$ cat src/rtl/y_rr_arbiter8_pkg.sv
// ---------------------------------------------------------------------------
// y_rr_arbiter8_pkg
//
// Shared constants and types for the eight-way round-robin arbiter.
//
// Contents:
//   NUM_REQ      number of requesters the arbiter serves
//   IDX_W        width of a requester index (sel, round-robin pointer)
//   CNT_W        width of the completed-transfer counter
//   arb_state_t  controller states (IDLE = 0, BUSY = 1)
//   pick_t       result of a round-robin search: found flag plus index
// ---------------------------------------------------------------------------
package y_rr_arbiter8_pkg;

    localparam int NUM_REQ = 8;
    localparam int IDX_W   = 3;
    localparam int CNT_W   = 16;

    typedef enum logic {
        IDLE = 1'b0,
        BUSY = 1'b1
    } arb_state_t;

    typedef struct packed {
        logic             found;
        logic [IDX_W-1:0] idx;
    } pick_t;

endpackage

$ cat src/rtl/y_rr_arbiter8_mux.sv
// ---------------------------------------------------------------------------
// yMux8to1
//
// Plain eight-input word multiplexer. The arbiter uses it as its whole
// datapath: the grantee's word is steered straight from the requester
// inputs to the output, nothing is stored.
//
// Ports:
//   in0..in7  input  SIZE  candidate words
//   sel       input  3     index of the word to pass through
//   y         output SIZE  selected word
// ---------------------------------------------------------------------------
module yMux8to1 #(
    parameter int SIZE = 32
) (
    input  logic [SIZE-1:0] in0,
    input  logic [SIZE-1:0] in1,
    input  logic [SIZE-1:0] in2,
    input  logic [SIZE-1:0] in3,
    input  logic [SIZE-1:0] in4,
    input  logic [SIZE-1:0] in5,
    input  logic [SIZE-1:0] in6,
    input  logic [SIZE-1:0] in7,
    input  logic [2:0]      sel,
    output logic [SIZE-1:0] y
);

    // Straight decode of the select; every case is covered so no latch
    // can form.
    always_comb begin
        case (sel)
            3'd0:    y = in0;
            3'd1:    y = in1;
            3'd2:    y = in2;
            3'd3:    y = in3;
            3'd4:    y = in4;
            3'd5:    y = in5;
            3'd6:    y = in6;
            default: y = in7;
        endcase
    end

endmodule

$ cat src/rtl/y_rr_arbiter8.sv
// ---------------------------------------------------------------------------
// y_rr_arbiter8
//
// Eight-requester round-robin arbiter with a valid/ready output port.
// One requester at a time is granted. Its data word is routed through an
// 8-to-1 mux to out_data until the consumer accepts it. After an accepted
// transfer, the priority pointer moves to one past the grantee. The next
// grantee is then picked in the same cycle, so back-to-back requesters are
// served with no idle bubble.
//
// Ports:
//   clk        input  1          rising-edge clock
//   rst_n      input  1          synchronous active-low reset
//   req        input  8          request, one bit per requester
//   din        input  8*SIZE     requester words, slice i = din[i*SIZE +: SIZE]
//   out_ready  input  1          consumer accepts out_data this cycle
//   out_valid  output 1          out_data holds the granted word
//   out_data   output SIZE       word of the current grantee
//   sel        output 3          index of the current grantee
//   gnt        output 8          one-hot grant, zero when out_valid is low
//   ack        output 8          one-hot strobe to the grantee on a transfer
//   xfer_cnt   output 16         number of completed transfers (wraps)
// ---------------------------------------------------------------------------
module y_rr_arbiter8
    import y_rr_arbiter8_pkg::*;
#(
    parameter int SIZE = 32
) (
    input  logic                    clk,
    input  logic                    rst_n,
    input  logic [NUM_REQ-1:0]      req,
    input  logic [NUM_REQ*SIZE-1:0] din,
    input  logic                    out_ready,
    output logic                    out_valid,
    output logic [SIZE-1:0]         out_data,
    output logic [IDX_W-1:0]        sel,
    output logic [NUM_REQ-1:0]      gnt,
    output logic [NUM_REQ-1:0]      ack,
    output logic [CNT_W-1:0]        xfer_cnt
);

    arb_state_t          state;
    logic [IDX_W-1:0]    ptr;
    logic                xfer;
    logic [IDX_W-1:0]    next_ptr;
    logic [NUM_REQ-1:0]  masked_req;
    pick_t               first_pick;
    pick_t               next_pick;

    // Round-robin search. The request vector is rotated right by the
    // starting index, so the highest-priority requester lands in bit 0.
    // The lowest set bit of the rotated vector is then the winner. Scanning
    // from the top down and overwriting leaves the lowest set bit. Adding
    // the start back in IDX_W-bit arithmetic undoes the rotation and wraps
    // 7 -> 0 for free.
    function automatic pick_t rr_pick(
        input logic [NUM_REQ-1:0] r,
        input logic [IDX_W-1:0]   from
    );
        logic [NUM_REQ-1:0] rot;
        pick_t              p;
        rot     = NUM_REQ'({r, r} >> from);
        p.found = |rot;
        p.idx   = '0;
        for (int k = NUM_REQ - 1; k >= 0; k--) begin
            if (rot[k]) begin
                p.idx = from + IDX_W'(k);
            end
        end
        return p;
    endfunction

    function automatic logic [NUM_REQ-1:0] onehot(input logic [IDX_W-1:0] i);
        return NUM_REQ'(1) << i;
    endfunction

    // Next-grant candidates. first_pick is used when leaving IDLE and
    // searches from the stored pointer. next_pick is used on a transfer.
    // It searches from one past the grantee with the grantee's own request
    // masked out. The grantee still has req high in the cycle it is acked,
    // and must not be re-granted on that stale bit.
    always_comb begin
        xfer       = (state == BUSY) && out_ready;
        next_ptr   = sel + 1'b1;
        masked_req = req & ~onehot(sel);
        first_pick = rr_pick(req, ptr);
        next_pick  = rr_pick(masked_req, next_ptr);
    end

    // Controller. out_valid and gnt are registered alongside the state, so
    // they change only on clock edges. The grant stays sticky while the
    // consumer stalls, even if the grantee drops its request or others
    // arrive. Reset has priority over everything, including a transfer in
    // progress: that grant is simply abandoned.
    always_ff @(posedge clk) begin
        if (!rst_n) begin
            state     <= IDLE;
            ptr       <= '0;
            sel       <= '0;
            xfer_cnt  <= '0;
            out_valid <= 1'b0;
            gnt       <= '0;
        end else begin
            case (state)
                IDLE: begin
                    if (first_pick.found) begin
                        state     <= BUSY;
                        sel       <= first_pick.idx;
                        out_valid <= 1'b1;
                        gnt       <= onehot(first_pick.idx);
                    end
                end
                BUSY: begin
                    if (xfer) begin
                        ptr      <= next_ptr;
                        xfer_cnt <= xfer_cnt + 1'b1;
                        if (next_pick.found) begin
                            sel <= next_pick.idx;
                            gnt <= onehot(next_pick.idx);
                        end else begin
                            state     <= IDLE;
                            out_valid <= 1'b0;
                            gnt       <= '0;
                        end
                    end
                end
                default: begin
                    state     <= IDLE;
                    out_valid <= 1'b0;
                    gnt       <= '0;
                end
            endcase
        end
    end

    // The transfer strobe is purely combinational. gnt is already zero
    // outside BUSY, so masking it with out_ready is enough.
    always_comb begin
        ack = gnt & {NUM_REQ{out_ready}};
    end

    yMux8to1 #(
        .SIZE (SIZE)
    ) u_mux (
        .in0 (din[0*SIZE +: SIZE]),
        .in1 (din[1*SIZE +: SIZE]),
        .in2 (din[2*SIZE +: SIZE]),
        .in3 (din[3*SIZE +: SIZE]),
        .in4 (din[4*SIZE +: SIZE]),
        .in5 (din[5*SIZE +: SIZE]),
        .in6 (din[6*SIZE +: SIZE]),
        .in7 (din[7*SIZE +: SIZE]),
        .sel (sel),
        .y   (out_data)
    );

endmodule

$ cat config.mk
export PLATFORM = ihp-sg13g2
export DESIGN_NAME = y_rr_arbiter8
export DESIGN_NICKNAME = d
export VERILOG_FILES = /design/src/rtl/y_rr_arbiter8_pkg.sv /design/src/rtl/y_rr_arbiter8_mux.sv /design/src/rtl/y_rr_arbiter8.sv
export SDC_FILE = /design/constraint.sdc
export NUM_CORES = 1
export LEC_CHECK = 0
export CAP_MARGIN = 15
export CORE_MARGIN = 20
export CORE_UTILIZATION = 60
export CTS_CLUSTER_DIAMETER = 30
export CTS_CLUSTER_SIZE = 5
export DETAILED_ROUTE_END_ITERATION = 10
export DONT_BUFFER_PORTS = 1
export GPL_TIMING_DRIVEN = 0
export HOLD_SLACK_MARGIN = 0.02
export PLACE_DENSITY = 0.82
export SETUP_SLACK_MARGIN = 0.15
export SLEW_MARGIN = 10
export SYNTH_ARGS = -nofsm -noshare
export SYNTH_HDL_FRONTEND = slang
export SYNTH_SLANG_ARGS = --single-unit
$ cat constraint.sdc
create_clock -name clk -period 1.8 [get_ports clk]
set_input_delay 0.27 -clock clk [delete_from_list [all_inputs] [get_ports clk]]
set_output_delay 0.27 -clock clk [all_outputs]
set_load 0.05 [all_outputs]
* Word level (Yosys, flattened, before mapping)
Index checks and enable logic that the tools add are counted.
** Storage, ports and cells
- Input bits :: 267
- Logic and storage cells :: 82
- Bits in registers :: 32
- Output and inout port bits :: 68
** Operators by class
- Bitwise logic cells :: 4
- Add/subtract/negate cells :: 16
- Equality and inequality tests :: 10
- Shift operators :: 5
- Reductions and logical operators :: 8
- Mux-type cells :: 33
** Operator list (number)
- $pmux 32 s7 :: 1
- $mux 3 :: 19
- $shr 16x3->8 :: 2
- $add 3x3->3 const B :: 8
- $mux 8 :: 3
- $shl 1x3->8 const A :: 3
- $add 16x1->16 const B :: 1
- $and 8x8->8 :: 2
- $pmux 8 s2 :: 1
- $reduce_or 8->1 :: 2
- $add 3x2->3 const B :: 4
- $add 3x1->3 const B :: 3
- $eq 3x3->1 const B :: 3
- $not 8->8 :: 1
- $eq 3x2->1 const B :: 2
- $mux 1 :: 6
- $pmux 3 s2 :: 1
- $reduce_and 3->1 :: 2
- $ne 2x1->1 const B :: 2
- $ne 2x2->1 const B :: 2
- $pmux 1 s2 :: 2
- $reduce_and 2->1 :: 2
- $eq 3x1->1 const B :: 1
- $logic_not 3->1 :: 1
- other kinds (2) :: 2

* Logic depth before layout (Yosys ltp)
Gate-level depths: netlist of run 1.
- Depth in word-level cells :: 16
- Gate-level depth with buffers :: 14
- Mapped depth without buffers :: 9

* Modules after synthesis
A second synthesis of run 1 with hierarchy kept.
** Unflattened totals
- Cell total of the unflattened synthesis :: 718
- Area total of the unflattened synthesis :: 9871.7 um^2
** Modules (own cells, without submodules)
- y_rr_arbiter8 :: cells an instance 447, times used 1, sequential area each 1567.6 um^2, area an instance 6030.7 um^2
- yMux8to1 :: cells an instance 271, times used 1, sequential area each 0.0 um^2, area an instance 3841.0 um^2

* Least setup slack after synthesis of run 1
OpenSTA, ideal clock, no wires.
- Kind :: register -> output
- From :: register sel[0]
- To :: output port out_data[30]
- Required time :: 1530 ps
- Arrival time :: 1683 ps
- Stages on the path, launching flop included :: 10
- Setup slack :: -153 ps
- Buffers on the path :: 5
- Cell sequence :: dfrbpq_1 buf_8 buf_16 buf_2 inv_1 and2_1 buf_1 buf_1 a22oi_1 nand4_1
** Between the ends
- Longest elaborated chain between the ends :: 2
- Elaborated cells on any way between the ends :: 8
- Classes of those cells :: 6 x eq/ne; 1 x mux; 1 x reduce/logical
** Ends and longest elaborated chain
- start, declared :: line y_rr_arbiter8.sv:36 : output logic [IDX_W-1:0] sel,
- start signal, assigned :: line y_rr_arbiter8.sv:108 : sel <= first_pick.idx;
- start signal, assigned :: line y_rr_arbiter8.sv:118 : sel <= next_pick.idx;
- $eq 3x3->1, or another cell as far along :: line y_rr_arbiter8_mux.sv:31 : case (sel)
- $pmux 32 s7 * :: line y_rr_arbiter8_mux.sv:31
- end, declared :: line y_rr_arbiter8.sv:35 : output logic [SIZE-1:0] out_data,
Every way passes the cells marked *; elsewhere a longest branch is shown, timed or not.

* Worst setup path after layout of run 1
- From :: register sel[0]
- To :: output port out_data[10]
The elaborated chain is that of the path after synthesis.

==> results of run 1 <==
## cell type report
type                            count  area (um2)  share of cell area
Multi-Input combinational cell    508        5900               0.564
Sequential cell                    32        1580               0.151
Timing Repair Buffer              114        1380               0.132
Buffer                             68        1070               0.103
Tie cell                           32         232              0.0222
Clock buffer                       16         181              0.0174
Inverter                           17         112              0.0108
## layer usage
layer | up-vias | wire length [um] | track usage
Metal2 | 3021 | 14300 | 0.421
Metal1 | 2739 | - | -
Metal5 | - | 769 | 0.00713
Metal3 | 726 | 14800 | 0.252
Metal4 | 100 | 5640 | 0.0568
## logic make-up (layout without fill, tap and decap cells)
logic type / after synthesis / after routing
DFF: 32 / 32
and+or+nand+nor: 244 / 244
xor gates and xnor gates: 21 / 21
AOI/OAI and AO/OA: 205 / 205
other: 1 / 32
muxes: 38 / 38
buffers and inverters: 85 / 215
## per-stage QoR
step / setup TNS (ns) / power [mW] / std cells / worst slack, ns / instance area [um2]
after global routing: -22.76 / 3.86 / 787 / -0.567 / 10500
after detailed placement: -33.48 / 2.89 / 707 / -0.988 / 8970
after floorplan: 0 / 2.53 / 657 / 0.0213 / 8610
after CTS: -18.45 / 3.60 / 772 / -0.496 / 10200
final: -18.92 / 3.74 / 787 / -0.489 / 10500
after global placement: -9.63 / 2.79 / 657 / -0.318 / 8610
## worst max path at each step
stage / end / slack, ns
5_1_grt: out_data[6] / -0.57
3_5_place_dp: out_data[23] / -0.99
4_1_cts: out_data[23] / -0.50
3_3_place_gp: out_data[6] / -0.32
2_1_floorplan: gnt[5] / 0.02
6_report: out_data[10] / -0.49
## flip-flops by register name, summed over array words and instances, names as in the netlist
name	count
xfer_cnt	16
gnt	8
out_valid	1
state	1
ptr	3
sel	3
## cell usage in the layout, fill, tap and decap left out, drive strengths merged, types with 14 or more instances in the layout
cell type / instances
buf: 198
a22oi: 138
nand4: 45
and2: 40
nor2: 38
tiehi: 32
dfrbpq: 32
nand2: 29
o21ai: 28
a21oi: 24
mux2: 24
nand3: 19
inv: 17
xnor2: 16
nor3: 16
mux4: 14
## synthesized netlist by cell type (5+ instances only)
cell	count
xnor2_1	16
mux2_1	18
xor2_1	5
nor2_1	34
mux2_2	6
dfrbpq_1	32
buf_4	6
o21ai_1	28
nor3_1	16
inv_1	14
mux4_1	14
a22oi_1	138
buf_2	9
nand3_1	19
a221oi_1	7
or2_1	5
and4_1	5
and2_1	40
a21o_1	8
a21oi_1	22
nand2b_1	11
nand2_1	27
buf_8	15
nor2b_1	11
buf_1	36
nor4_1	7
nand4_1	45
## critical path, stage by stage (launching register included)
cell	delay [ns]
dfrbpq_2	0.30
buf_8	0.13
buf_16	0.07
buf_16	0.06
buf_16	0.06
buf_16	0.07
inv_8	0.02
buf_8	0.07
and2_1	0.08
buf_8	0.09
buf_2	0.11
buf_8	0.10
a22oi_1	0.09
nand4_1	0.55
## report_power, final
group          total, mW  internal (mW)  switching, mW
logic               2.22          0.903           1.31
registers           1.12           1.02          0.103
clock network      0.400          0.226          0.173
## repair_timing
| action | 4_1_cts | 5_1_grt |
|---|---|---|
| setup buffers | 49 | 14 |
| endpoints found under the setup margin | 50 | 52 |
| hold buffers | 0 | 0 |
| pin swaps | 55 | 45 |
| gates resized for setup | 109 | 24 |
| gates cloned | 0 | 0 |
==> flow_metrics.tcl, run 1 <==
set metrics [dict create \
    post_drt_wl_per_cell_um 45.1 \
    cts.clk_slew.worst_paths_ns 0.04 \
    r2r_slack_ns -0.44 \
    drv_cap 0 \
    netlist_instances 626 \
    yosys.area.top_type "dfrbpq_1" \
    syn-cell-area_mm2 0.00835 \
    arrival_ns 2.02 \
    r2r.worst_path.cells 17 \
    holdPathEnd "gnt[6]" \
    cp-end-kind "output port" \
    max-slew-margin-rel 0.719 \
    drv_slew 0 \
    path_class "register to output port" \
    powerDensity_mw_per_mm2 358 \
    synth_cell_types 41 \
    ys_ff_latch 32 \
    die_h_um 158 \
    chipWidth_um 158 \
    initial_core_util 0.626 \
    synth_comb_area_leader "simple AND/OR/NAND/NOR gates" \
    fin_crit_ns 2.29 \
    n_antenna_cell 0 \
    clock_latency_ns 0.22 \
    antenna_found_initial 0 \
    ys_seq_area_frac 0.188 \
    postRouteAntennaNets 0 \
    top_level_ports 335 \
    synth_compound_area_frac 0.262 \
    hold_start "rst_n" \
    area_delta_synth_final_pct 25.2 \
    synthSimpleGateAreaFrac 0.279 \
    post-route-period-util 1.27 \
    crit-reg2reg-capture "gnt[5]" \
    final_hold_viol_count 0 \
    yosys_warnings 1 \
    path_max_fanout 8 \
    skew_ns 0.00596 \
    root_buffer "buf_4" \
    nets 1049 \
    drt_iter0_drc 935 \
    yosys_most_used_dff "dfrbpq_1" \
    tap-cell-count 0 \
    synth-xor-area-share 0.0365 \
    violations "negative setup slack" \
    grt_overflow 0 \
    fin_util 0.784 \
    synth_mux_area_frac 0.117 \
    numCtsBuffers 9 \
    min_path_cells 4 \
    drv_fanout 0 \
    grt_max_degree 11 \
    status "finished, violations left" \
    hold_class "input port to register" \
    finalSetupViolCount 45 \
    max_freq_mhz 437 \
    drc 0 \
    gp_congestion 0.659 \
    worst_pin_slew_ns 0.704 \
    dieArea_mm2 0.0249 \
    drive_gt1_frac 0.197 \
    rr_startpoint "sel[0]" \
    leakagePower_nw 270 \
    portBuffers 0 \
    cts_tree "built" \
    cp_data_required_time_ns 1.53 \
    cts_buffer_depth 2 \
    drt-total-wl_mm 35.5 \
    rsz0062_at_grt "true" \
    clock_sinks 32 \
    worst_setup_path_start_kind "register" \
    whs_ns 0.329 \
    via_per_inst 8.37 \
    synth_top_area_share 0.188 \
    h-tree-depth 3 \
    via_count 6586 \
    detail_route.first_pass.iterations 6 \
    rows 30 \
    layout_setup_ws_ns -0.489 \
    core_mm2 0.0133 \
    hpwl_mm 29.8 \
    grt_pass1_wl_mm 48.1 \
    synthTopCellsByArea "dfrbpq_1, a22oi_1, mux4_1" \
    ir_drop_uv 10400 \
    gr-usage-all-layers 0.178 \
    syn_avg_cell_area_um2 13.3 \
    n_fill_cell 553 \
    grt_pass1_vias 5947 \
    crit_path_start "sel[0]" \
]
No activity file was read; power rests on OpenSTA's default activity.
==> run 2: changes to the inputs <==
Settings changed: CORE_UTILIZATION 60 to 61, CTS_BUF_LIST set to sg13g2_buf_4 sg13g2_buf_8, GPL_ROUTABILITY_DRIVEN set to 0, PLACE_DENSITY 0.82 to 0.83.
==> flow_metrics.tcl, run 2 (synthesis results as in run 1) <==
set metrics [dict create \
    rsz0062_at_grt "true" \
    portBuffers 0 \
    drv_fanout 0 \
    mostFrequentLayoutCells "a22oi_1, buf_1, nand4_1" \
    grt_pass1_wl_mm 48.2 \
    rows 30 \
    drv_cap 0 \
    cts_tree "built" \
    chipWidth_um 157 \
    initial_core_util 0.631 \
    max-slew-margin-rel 0.710 \
    cts_buffer_depth 2 \
    skew_ns 0.00878 \
    n_antenna_cell 0 \
    clock_sinks 32 \
    worst_pin_slew_ns 0.728 \
    final_common_cell "a22oi_1" \
    drive_gt1_frac 0.204 \
    die_h_um 157 \
    dieArea_mm2 0.0246 \
    clock_latency_ns 0.23 \
    worst_setup_path_start_kind "register" \
    max_freq_mhz 433 \
    h-tree-depth 3 \
    postRouteAntennaNets 0 \
    drt-total-wl_mm 36.1 \
    status "finished, violations left" \
    reg_top3 "xfer_cnt x16, gnt x8" \
    cp-end-kind "output port" \
    ir_drop_uv 9180 \
    finalSetupViolCount 45 \
    power_mw 3.72 \
    post-route-period-util 1.28 \
    nets 1047 \
    antenna_found_initial 0 \
    post-place-ws_ns -0.953 \
    violations "negative setup slack" \
    via_per_inst 8.55 \
    core_mm2 0.0132 \
    stdcell_area_mm2 0.0105 \
    cp_data_required_time_ns 1.53 \
    root_buffer "buf_4" \
    largest_reg_flops 16 \
    drc 0 \
    hpwl_mm 29.6 \
    final_hold_viol_count 0 \
    largest-register "xfer_cnt" \
    dp_cells 708 \
    post_drt_wl_per_cell_um 46.0 \
    fin_crit_ns 2.31 \
    final_cells 784 \
    top_level_ports 335 \
    drv_slew 0 \
    leakagePower_nw 260 \
    drt_iter0_drc 856 \
    gr-usage-all-layers 0.182 \
    area_delta_synth_final_pct 25.8 \
    numCtsBuffers 9 \
    via_count 6702 \
    arrival_ns 2.04 \
    cts.clk_slew.worst_paths_ns 0.04 \
    grt_max_degree 9 \
    grt_pass1_vias 5851 \
    hold_buffers 0 \
    path_class "register to output port" \
    grt_overflow 0 \
    hold_class "input port to register" \
    powerDensity_mw_per_mm2 354 \
    path_max_fanout 6 \
    layout_setup_ws_ns -0.512 \
    detail_route.first_pass.iterations 6 \
    tap-cell-count 0 \
    placed_area_mm2 0.00898 \
]
==> run 2: changes by cell type in the layout (fill, tap and decap cells not counted), moves of 2 or more <==
cell and delta:
buf_2 +4, buf_16 +2, buf_1 -15, inv_1 +6
a21oi_1 +2, a21oi_2 -2
==> run 2: power breakdown <==
part | total, mW | switching [mW] | internal [mW]
clock network | 0.377 | 0.184 | 0.193
registers | 1.12 | 0.102 | 1.02
logic | 2.22 | 1.32 | 0.898
total | 3.72 | 1.61 | 2.11
==> run 2: routing by layer <==
metal   vias up  wire (um)  track usage
Metal1     2740          -            -
Metal2     3061      14600        0.428
Metal3      784      15100        0.262
Metal4      117       5410       0.0506
Metal5        -        969       0.0108
==> run 2: area by class of cell <==
type,count,area [um2]
Buffer,68,1060
Fill cell,561,2730
Sequential cell,32,1580
Tie cell,32,232
Multi-Input combinational cell,508,5880
Clock inverter,6,32.7
Inverter,17,112
Timing Repair Buffer,112,1470
Clock buffer,9,131
==> run 2: final timing paths <==
check | end | startpoint | depth (start not counted) | slack (ns)
max | out_data[2] | sel[0] | 12 | -0.51
min | gnt[2] | rst_n | 4 | 0.34
max reg2reg | gnt[7] | sel[0] | 15 | -0.41
min reg2reg | xfer_cnt[0] | xfer_cnt[0] | 2 | 0.46
==> run 2: stage by stage <==
stage	util	TNS [ns]	hold slack [ns]
2_1_floorplan	-	0	0.410
3_3_place_gp	0.651	-8.92	0.438
3_5_place_dp	0.679	-32.79	0.451
4_1_cts	0.754	-18.55	0.322
5_1_grt	0.794	-22.42	0.331
6_report	0.794	-18.44	0.337
==> run 2: critical path, stage by stage (launching register included) <==
cell	delay (ns)
dfrbpq_2	0.27
buf_8	0.12
buf_16	0.07
buf_16	0.07
buf_16	0.07
buf_16	0.07
inv_8	0.02
buf_16	0.06
nor3_2	0.06
buf_2	0.11
buf_8	0.08
a22oi_1	0.17
nand4_1	0.63
==> run 2: what timing repair did <==
| action | CTS | global route |
|---|---|---|
| resized for setup | 91 | 59 |
| pin swaps | 47 | 48 |
| setup buffers | 41 | 20 |
| endpoints found under the hold margin | 0 | 0 |
| endpoints found under the setup margin | 50 | 52 |
==> run 3: changes to the inputs <==
Settings changed: PLACE_DENSITY 0.83 to 0.78.
==> flow_metrics.tcl, run 3 (synthesis results as in run 1) <==
set metrics [dict create \
    drive_gt1_frac 0.201 \
    slowest_delay_ns 0.62 \
    final_hold_viol_count 0 \
    max-slew-margin-rel 0.693 \
    stdcell_area_mm2 0.0106 \
    arrival_ns 2.09 \
    via_per_inst 8.56 \
    cts_buffer_depth 2 \
    dr_wl_metal4_mm 6.19 \
    hold_class "input port to register" \
    metal2_length_mm 15.0 \
    tap-cell-count 0 \
    n_antenna_cell 0 \
    cp_data_required_time_ns 1.53 \
    grt_max_degree 9 \
    grt_pass1_vias 5833 \
    clock_sinks 32 \
    drv_cap 0 \
    leakagePower_nw 256 \
    reg_top3 "xfer_cnt x16, gnt x8" \
    hold_buffers 0 \
    path_max_fanout 6 \
    post-place-ws_ns -1.00 \
    mostFrequentLayoutCells "a22oi_1, buf_1, nand4_1" \
    powerDensity_mw_per_mm2 357 \
    antenna_found_initial 0 \
    core_mm2 0.0132 \
    via_count 6761 \
    violations "negative setup slack" \
    crit_chain "buf_8 > buf_16 > buf_16 > buf_16 > buf_16 > inv_8 > buf_8 > and2_1 > buf_8 > buf_16 > buf_16 > a22oi_1 > nand4_1" \
    largest_reg_flops 16 \
    largest-register "xfer_cnt" \
    skew_ns 0.00541 \
    die_h_um 157 \
    crit_top_cell "buf_16" \
    whs_ns 0.323 \
    fin_crit_ns 2.36 \
    drt_iter0_drc 876 \
    numCtsBuffers 9 \
    path_class "register to output port" \
    worst_setup_path_start_kind "register" \
    postRouteAntennaNets 0 \
    gr-usage-all-layers 0.184 \
    grt_pass1_wl_mm 48.7 \
    cts_tree "built" \
    post-route-period-util 1.31 \
    rsz0062_at_grt "true" \
    dieArea_mm2 0.0246 \
    chipWidth_um 157 \
    drt-total-wl_mm 37.3 \
    detail_route.first_pass.iterations 6 \
    final_cells 790 \
    drv_fanout 0 \
    cp-end-kind "output port" \
    dp_cells 708 \
    drc 0 \
    wl_metal3_mm 15.3 \
    top_level_ports 335 \
    placed_area_mm2 0.00898 \
    h-tree-depth 3 \
    portBuffers 0 \
    critPathSlowestCell "nand4_1" \
    worst_pin_slew_ns 0.771 \
    max_freq_mhz 424 \
    layout_setup_ws_ns -0.561 \
    status "finished, violations left" \
    grt_overflow 0 \
    ir_drop_uv 6630 \
    nets 1053 \
    initial_core_util 0.631 \
    tns_ns -19.24 \
    cts.clk_slew.worst_paths_ns 0.04 \
    clock_latency_ns 0.23 \
    hpwl_mm 29.9 \
    post_drt_wl_per_cell_um 47.2 \
    drv_slew 0 \
    root_buffer "buf_4" \
    final_common_cell "a22oi_1" \
    area_delta_synth_final_pct 27.2 \
    finalSetupViolCount 45 \
    rows 30 \
]
==> run 3: critical path: cells and delay by family (launching register included) <==
family                 cells  cell delay (ns)
buffers and inverters     10             0.70
and+or+nand+nor            2             0.70
DFF                        1             0.29
AOI/OAI and AO/OA          1             0.16
==> run 3: path summary, 6_finish.rpt <==
check / from / end / slack [ns] / cells after the start
setup / recovery: sel[0] / out_data[23] / -0.56 / 13
hold / removal: rst_n / gnt[6] / 0.32 / 4
setup reg to reg: sel[0] / gnt[7] / -0.44 / 16
hold reg to reg: xfer_cnt[1] / xfer_cnt[1] / 0.47 / 2
==> run 3: stage by stage <==
step                total power [mW]   util
floorplan                       2.53      -
global placement                2.81  0.651
detailed placement              2.91  0.679
CTS                             3.55  0.763
global route                    3.89  0.803
finish                          3.79  0.803
==> run 3: where the power goes <==
part | internal (mW) | total (mW) | switching, mW
clock network | 0.193 | 0.380 | 0.186
registers | 1.02 | 1.12 | 0.103
logic | 0.933 | 2.29 | 1.36
total | 2.15 | 3.79 | 1.65
==> run 3: final cells by class <==
type | count | area (um2)
Inverter | 17 | 111
Buffer | 68 | 1120
Fill cell | 557 | 2610
Clock buffer | 9 | 131
Tie cell | 32 | 232
Clock inverter | 6 | 32.7
Multi-Input combinational cell | 508 | 5910
Sequential cell | 32 | 1580
Timing Repair Buffer | 118 | 1500
==> run 3: metal layers <==
metal,GRT usage,vias to the layer above,share of wire
Metal2,0.435,3128,0.40
Metal3,0.261,765,0.41
Metal1,-,2751,-
Metal5,0.00703,-,0.022
Metal4,0.0589,117,0.17
==> run 3: repair_timing <==
item                                    in CTS  in global routing
endpoints found under the setup margin      49                 53
gates resized for setup                    106                 44
endpoints found under the hold margin        0                  0
setup buffers                               45                 22
pin swaps                                   45                 49
